$ cat src/rtl/band_peak_picker.sv
// Streams a spectral frame band by band and records each band's peak bin index.
// Produces a per-frame fingerprint and per-band threshold flags.
module band_peak_picker #(
    parameter int                DATA_W        = 16,
    parameter int                NUM_BANDS     = 4,
    parameter int                BINS_PER_BAND = 16,
    parameter logic [DATA_W-1:0] MAG_THRESH    = DATA_W'(64)
) (
    input  logic                                          clk,
    input  logic                                          reset,
    input  logic                                          in_valid,
    input  logic                                          in_start,
    input  logic [DATA_W-1:0]                             in_data,
    output logic                                          out_valid,
    output logic [NUM_BANDS*$clog2(BINS_PER_BAND)-1:0]    out_fp,
    output logic [NUM_BANDS-1:0]                          out_band_ok,
    output logic                                          out_frame_err,
    output logic                                          busy
);
    localparam int BIN_W  = $clog2(BINS_PER_BAND);
    localparam int CNT_W  = $clog2(NUM_BANDS * BINS_PER_BAND);
    localparam int BAND_W = CNT_W - BIN_W;
    localparam logic [CNT_W-1:0] LAST_POS = CNT_W'(NUM_BANDS * BINS_PER_BAND - 1);
    localparam logic [BIN_W-1:0] LAST_BIN = BIN_W'(BINS_PER_BAND - 1);

    typedef enum logic {IDLE, ACCUM} state_t;

    state_t                              state_reg;
    logic [CNT_W-1:0]                    cnt_reg;
    logic [DATA_W-1:0]                   max_reg;
    logic [BIN_W-1:0]                    idx_reg;
    logic [NUM_BANDS-1:0][BIN_W-1:0]     res_idx_reg;
    logic [NUM_BANDS-1:0]                res_ok_reg;
    logic                                out_valid_reg;
    logic                                out_frame_err_reg;
    logic [NUM_BANDS*BIN_W-1:0]          out_fp_reg;
    logic [NUM_BANDS-1:0]                out_band_ok_reg;

    logic                                accept;
    logic                                abort;
    logic [CNT_W-1:0]                    pos;
    logic [BIN_W-1:0]                    bin;
    logic [BAND_W-1:0]                   band;
    logic [DATA_W-1:0]                   max_next;
    logic [BIN_W-1:0]                    idx_next;
    logic                                band_done;
    logic                                frame_done;
    logic                                ok_now;
    logic [NUM_BANDS*BIN_W-1:0]          fp_next;
    logic [NUM_BANDS-1:0]                ok_next;

    // A start pulse always re-bases the sample position to bin 0 of band 0.
    always_comb begin
        accept     = in_valid && (state_reg == ACCUM || in_start);
        abort      = in_valid && in_start && state_reg == ACCUM && cnt_reg != '0;
        pos        = in_start ? '0 : cnt_reg;
        bin        = pos[BIN_W-1:0];
        band       = pos[CNT_W-1:BIN_W];
        band_done  = bin == LAST_BIN;
        frame_done = pos == LAST_POS;
        max_next   = max_reg;
        idx_next   = idx_reg;
        if (bin == '0) begin
            max_next = in_data;
            idx_next = '0;
        end else if (in_data > max_reg) begin
            max_next = in_data;
            idx_next = bin;
        end
        ok_now = max_next >= MAG_THRESH;
    end

    // The band finishing on this sample is merged in so the last band needs no extra cycle.
    generate
        for (genvar gi = 0; gi < NUM_BANDS; gi++) begin : g_slot
            always_comb begin
                if (band_done && band == BAND_W'(gi)) begin
                    fp_next[gi*BIN_W +: BIN_W] = idx_next;
                    ok_next[gi]                = ok_now;
                end else begin
                    fp_next[gi*BIN_W +: BIN_W] = res_idx_reg[gi];
                    ok_next[gi]                = res_ok_reg[gi];
                end
            end
        end
    endgenerate

    always_ff @(posedge clk) begin
        if (reset) begin
            state_reg         <= IDLE;
            cnt_reg           <= '0;
            max_reg           <= '0;
            idx_reg           <= '0;
            res_idx_reg       <= '0;
            res_ok_reg        <= '0;
            out_valid_reg     <= 1'b0;
            out_frame_err_reg <= 1'b0;
            out_fp_reg        <= '0;
            out_band_ok_reg   <= '0;
        end else begin
            out_valid_reg     <= 1'b0;
            out_frame_err_reg <= 1'b0;
            if (accept) begin
                max_reg           <= max_next;
                idx_reg           <= idx_next;
                out_frame_err_reg <= abort;
                if (band_done) begin
                    res_idx_reg[band] <= idx_next;
                    res_ok_reg[band]  <= ok_now;
                end
                if (frame_done) begin
                    state_reg       <= IDLE;
                    cnt_reg         <= '0;
                    out_valid_reg   <= 1'b1;
                    out_fp_reg      <= fp_next;
                    out_band_ok_reg <= ok_next;
                end else begin
                    state_reg <= ACCUM;
                    cnt_reg   <= pos + CNT_W'(1);
                end
            end
        end
    end

    assign out_valid     = out_valid_reg;
    assign out_frame_err = out_frame_err_reg;
    assign out_fp        = out_fp_reg;
    assign out_band_ok   = out_band_ok_reg;
    assign busy          = state_reg == ACCUM;

endmodule

$ cat config.mk
export PLATFORM = ihp-sg13g2
export DESIGN_NAME = band_peak_picker
export DESIGN_NICKNAME = d
export VERILOG_FILES = /design/src/rtl/band_peak_picker.sv
export SDC_FILE = /design/constraint.sdc
export NUM_CORES = 1
export LEC_CHECK = 0
export ABC_AREA = 1
export BUFFER_PORTS_ARGS = -buffer_cell sg13g2_buf_2
export CAP_MARGIN = 20
export CORE_AREA = 20 20 131 134
export CTS_CLUSTER_SIZE = 4
export DETAILED_ROUTE_END_ITERATION = 10
export DIE_AREA = 0 0 151 154
export PLACE_DENSITY = 0.72
export SYNTH_ARGS = -nofsm -noshare
export SYNTH_HDL_FRONTEND = slang
export SYNTH_SLANG_ARGS = --single-unit
$ cat constraint.sdc
create_clock -name clk -period 3 [get_ports clk]
set_input_delay 0.45 -clock clk [delete_from_list [all_inputs] [get_ports clk]]
set_output_delay 0.45 -clock clk [all_outputs]
set_load 0.005 [all_outputs]
==> results of run 1 <==
-- per-stage QoR --
stage | area [sq um] | total power (W) | hold slack [ps]
floorplan | 6580 | 0.00132 | 278
global placement | 6970 | 0.00135 | 284
detailed placement | 6970 | 0.00136 | 284
CTS | 7360 | 0.00200 | 294
global route | 7360 | 0.00206 | 290
finish | 7360 | 0.00198 | 290
-- cell usage in the layout (no fill, tap or decap), types with 6 or more instances in the layout --
master / netlist / final
nand2b_1: 7 / 7
a21oi_1: 34 / 34
nor2_1: 40 / 40
buf_2: 5 / 42
tiehi: 1 / 64
o21ai_1: 61 / 61
nand3_1: 17 / 17
nor2b_1: 6 / 6
inv_2: 7 / 7
nor2_2: 21 / 21
nand2_2: 8 / 8
nor3_2: 11 / 11
dfrbpq_1: 64 / 64
nor3_1: 13 / 13
buf_1: 4 / 19
nand2_1: 36 / 36
inv_1: 50 / 50
buf_8: 2 / 16
-- path summary, 6_finish.rpt --
path / from / endpoint / slack (ps) / depth (start not counted)
max reg2reg: max_reg[13]$_SDFFE_PP0P_ / max_reg[4]$_SDFFE_PP0P_ / 1140 / 14
min reg2reg: out_band_ok[3]$_SDFFE_PP0P_ / out_band_ok[3]$_SDFFE_PP0P_ / 290 / 2
min: out_band_ok[3]$_SDFFE_PP0P_ / out_band_ok[3]$_SDFFE_PP0P_ / 290 / 2
max: max_reg[13]$_SDFFE_PP0P_ / max_reg[4]$_SDFFE_PP0P_ / 1140 / 14
-- cell type report --
| type | instances | share of cell area (%) |
|---|---|---|
| Multi-Input combinational cell | 270 | 33.7 |
| Tie cell | 64 | 6.31 |
| Timing Repair Buffer | 61 | 7.05 |
| Clock buffer | 17 | 5.33 |
| Sequential cell | 64 | 42.6 |
| Inverter | 61 | 4.98 |
-- metal layers --
layer | vias to the layer above | GRT usage (%) | share of wire (%)
Metal1 | 1576 | - | -
Metal5 | - | 0 | 0
Metal3 | 48 | 10.6 | 43
Metal2 | 1231 | 16.7 | 55
Metal4 | 0 | 0 | 2.2
-- critical path, cell delays in order, from the launching register on --
cell and delay [ps]:
dfrbpq_1 220, inv_2 50, nand2_2 30, o21ai_1 70
nor2b_1 80, nand3_1 120, nor2_2 100, nand4_1 190
nand2_2 150, nand2_2 90, nand2_2 60, buf_1 180
buf_1 220, nor2_1 70, nor3_1 100
-- logic make-up after synthesis --
| group | share of synthesized area (%) |
|---|---|
| xor+xnor | 0.474 |
| buf+inv | 8.20 |
| compound gates | 14.8 |
| simple gates | 25.2 |
| other cells | 0.118 |
| flops | 51.2 |
-- report_power, final --
| group | switching [W] | internal, W | total, W |
|---|---|---|---|
| registers | 0.0000147 | 0.00119 | 0.00120 |
| clock network | 0.000233 | 0.000401 | 0.000635 |
| logic | 0.0000958 | 0.0000514 | 0.000147 |
==> impl_metrics.yaml, run 1 <==
global_route:
  grt_max_degree: 17
  antenna_found_initial: 0
  grt_pass1_vias: 2992
  grt_pass1_wl_um: 17400
  grt_overflow: 0
  gr-usage-all-layers_pct: 6.69
timing:
  layout_min_cycle_time_ps: 1860
  max_clock_freq_ghz: 0.538
  drv_slew: 0
  relSlewSlack_pct: 84.2
  hold_violations: 0
  rsz0062_at_grt: "false"
  worst_pin_slew_ps: 397
  setup-tns-final_ps: 0
  post-route-period-util_pct: 62.0
  fin_skew_ps: 2.65
  setup_slack_ps: 1140
  drv_fanout: 1
  setup-violations-final: 0
power_and_ir_drop:
  cellPowerDensity_mw_per_mm2: 270
  p_leak_nw: 325
  vdd_drop_max_mv: 2.23
layout:
  drive_gt1_share_pct: 20.7
  finalNetCount: 559
  instances_no_fill: 537
  area_growth_pct: 20.1
  antennaDiodeCount: 0
  multi_input_area_sq_mm: 0.00248
  fillers: 683
  seqCellArea_sq_mm: 0.00314
  finish.utilization_pct: 60.8
route:
  first_pass_iters: 4
  wl_metal3_um: 4560
  post_drt_wl_per_cell_um: 19.8
  drt-metal2-wl_um: 5840
  drt-initial-drc-count: 163
  ant_nets: 0
  drc: 0
  wl_metal4_um: 237
  num_vias: 2855
  via_per_inst: 5.32
  drt-total-wl_um: 10600
yosys:
  synth_flop_cell: "dfrbpq_1"
  synth_cells: 408
  synth_common_cells: "dfrbpq_1, o21ai_1, inv_1"
  synth.distinct_cells: 29
  yosysMostFrequentCell: "dfrbpq_1"
  avgSynthCellArea_sq_um: 15.0
  synth_area_leaders: "dfrbpq_1, o21ai_1, a21oi_1"
  yosys_register_bits: 64
  synth_area_leader_cell: "dfrbpq_1"
  yosysSeqAreaShare_pct: 51.2
  synth_area_sq_mm: 0.00613
  yosys.area.top_type_share_pct: 51.2
  yosysWarningCount: 1
die:
  row_count: 29
  dieArea_sq_mm: 0.0233
  taps: 0
  fp.dieH_um: 154
  start_util_pct: 50.6
  top_level_ports: 43
  core_area_sq_mm: 0.0121
  die_x_um: 151
clocking:
  cts_hold_buffers: 0
  clk_pin_slew_worst_paths_ps: 30
  clk_path_buf_depth: 2
  cts_max_level: 4
  cts_sinks: 64
  cts_tree: "built"
  clock_latency_ps: 330
  cts-root-buf: "buf_4"
  cts_buffers: 17
  cts_setup_buffers: 0
  cts_resized: 0
place:
  place_inst: 520
  io_buffers: 42
  place_congestion: 0.493
  dp_slack_ps: 882
  hpwl_um: 8190
critical_path:
  crit_type: "flip-flop to flip-flop"
  cp-end-kind: "flip-flop"
  arrival_ps: 2060
  cp_max_fo: 8
  cp-start-kind: "flip-flop"
  cp.required_ps: 3200
run:
  max_cap_violations: 0
min_path:
  min_path_type: "flip-flop to flip-flop"
outcome:
  violations: "fanout limit"
  status: "finished with violations"
No activity file was read; power rests on OpenSTA's default activity.
==> run 2: changes to the inputs <==
Settings changed: PLACE_DENSITY 0.72 to 0.75.
Clock period 3 ns to 1.6 ns, I/O delays scaled along.
==> run 2 against run 1 <==
Against the previous run:
- clock power increased by 84%
- setup slack worse by 1000 ps
- the flow still finishes with violations (fanout limit)
- wire length is 0.98% higher
- combinational power increased by 110%
- critical path type unchanged
- register-to-register slack got worse by 1000 ps
- global-route usage down 0.12 points
- final cell count up 3.9%
- clock skew rose by 1.5 ps
- non-clock buffer count rose by 21
- die area stayed put
- first-iteration DRC count down 12%
- critical path depth did not move
==> impl_metrics.yaml, run 2 (same netlist as run 1, synthesis figures left out) <==
critical_path:
  cp-end-kind: "flip-flop"
  cp-start-kind: "flip-flop"
  cp_max_fo: 5
  cp.required_ps: 1810
  cp_slowest_cell: "dfrbpq_1"
  critPathMaxStageDelay_ps: 220
  arrival_ps: 1710
  crit_chain: "inv_2, nand2_2, o21ai_1, nor2b_1, nand3_1, nor2_2, nand4_1, nand2_2, buf_1, nand2b_1, nand3_1, buf_4, buf_4, a21oi_1"
  crit_type: "flip-flop to flip-flop"
die:
  top_level_ports: 43
  fp.dieH_um: 154
  taps: 0
  core_area_sq_mm: 0.0121
  dieArea_sq_mm: 0.0233
  start_util_pct: 50.6
  die_x_um: 151
  row_count: 29
timing:
  setup-tns-final_ps: 0
  layout_min_cycle_time_ps: 1510
  hold_violations: 0
  max_clock_freq_ghz: 0.664
  holdWs_ps: 97.6
  post-route-period-util_pct: 94.2
  relSlewSlack_pct: 91.3
  setup-violations-final: 0
  worst_pin_slew_ps: 218
  drv_slew: 0
  fin_skew_ps: 4.12
  drv_fanout: 1
  setup_slack_ps: 93.4
clocking:
  clock_latency_ps: 330
  cts_sinks: 64
  cts-root-buf: "buf_4"
  cts_max_level: 4
  clk_pin_slew_worst_paths_ps: 30
  cts_tree: "built"
  cts_hold_buffers: 0
  clk_path_buf_depth: 2
  cts_buffers: 17
layout:
  antennaDiodeCount: 0
  final_common_cell: "tiehi"
  area_growth_pct: 24.6
  finalNetCount: 580
  final_area_sq_mm: 0.00763
  instances_no_fill: 558
  fillers: 654
  layout_common_cells: "tiehi, dfrbpq_1, o21ai_1"
  drive_gt1_share_pct: 22.9
global_route:
  grt_pass1_wl_um: 17200
  grt_pass1_vias: 2955
  gr-usage-all-layers_pct: 6.57
  grt_overflow: 0
  antenna_found_initial: 0
  grt_max_degree: 17
run:
  max_cap_violations: 0
power_and_ir_drop:
  p_leak_nw: 315
  cellPowerDensity_mw_per_mm2: 489
  p_comb_share_pct: 8.2
  pwr-share-clk_pct: 31.4
  switching_share_pct: 17.0
  power_switching_w: 0.000633
  p_int_w: 0.00310
  vdd_drop_max_mv: 7.28
  sequentialPowerShare_pct: 60.4
route:
  ant_nets: 0
  via_per_inst: 5.20
  num_vias: 2901
  first_pass_iters: 4
  drc: 0
  post_drt_wl_per_cell_um: 19.2
  drt-total-wl_um: 10700
  drt-initial-drc-count: 143
place:
  hpwl_um: 8500
  postPlaceCellArea_sq_mm: 0.00713
  place_congestion: 0.481
  io_buffers: 42
  dp_slack_ps: -7.38
  place_inst: 531
min_path:
  min_path_type: "primary input to flip-flop"
outcome:
  status: "finished with violations"
  violations: "fanout limit"
run 2: cell types whose count changed in the layout (fill, tap and decap cells not counted):
cell	delta
buf_1	+6
buf_2	+7
buf_4	+3
buf_8	+5
dfrbpq_1	-1
dfrbpq_2	+1
nand2_1	-1
nand2_2	+1
run 2: per-stage QoR:
step / util, % / total power [W]
4_1_cts: 62.1 / 0.00374
5_1_grt: 63.1 / 0.00387
6_report: 63.1 / 0.00373
3_3_place_gp: 58.9 / 0.00255
3_5_place_dp: 58.9 / 0.00256
2_1_floorplan: - / 0.00248
run 2: final cells by class:
type	instances	area (sq um)	area share, %
multi-input combinational	270	2490	32.6
tie	64	464	6.09
sequential	64	3140	41.1
timing repair buffer	82	787	10.3
inverter	61	367	4.80
clock buffer	17	392	5.13
run 2: per-layer routing:
metal | wire, um | track usage [%] | vias up
Metal1 | - | - | 1620
Metal2 | 5770 | 16.0 | 1221
Metal3 | 4630 | 10.7 | 60
Metal4 | 329 | 0 | 0
Metal5 | 0 | 0 | -
run 2: repair_timing:
action                                  in CTS  in global routing
setup buffers                                0                 10
gates resized for setup                      0                  5
endpoints found under the setup margin       0                 32
run 2: power groups by stage:
stage / Sequential [W] / Clock (W) / Combinational, W
final: 0.00226 / 0.00117 / 0.000305
after global routing: 0.00226 / 0.00127 / 0.000343
after CTS: 0.00225 / 0.00120 / 0.000288
after detailed placement: 0.00228 / 0 / 0.000287
after global placement: 0.00227 / 0 / 0.000281
after floorplan: 0.00227 / 0 / 0.000208
run 2: critical path, delay by kind of cell (launching register included):
kind	cells	cell delay, ps
buffers and inverters	4	370
flip-flops	1	220
AND/OR/NAND/NOR	8	680
AO/OA/AOI/OAI	2	120
run 2: final timing paths:
kind / start / end / slack, ps / cells after the start
setup reg to reg: max_reg[13]$_SDFFE_PP0P_ / res_idx_reg[5]$_SDFFE_PP0P_ / 90 / 14
hold / removal: in_valid / out_frame_err$_SDFF_PP0_ / 100 / 3
setup / recovery: max_reg[13]$_SDFFE_PP0P_ / res_idx_reg[5]$_SDFFE_PP0P_ / 90 / 14
hold reg to reg: out_band_ok[3]$_SDFFE_PP0P_ / out_band_ok[3]$_SDFFE_PP0P_ / 290 / 2
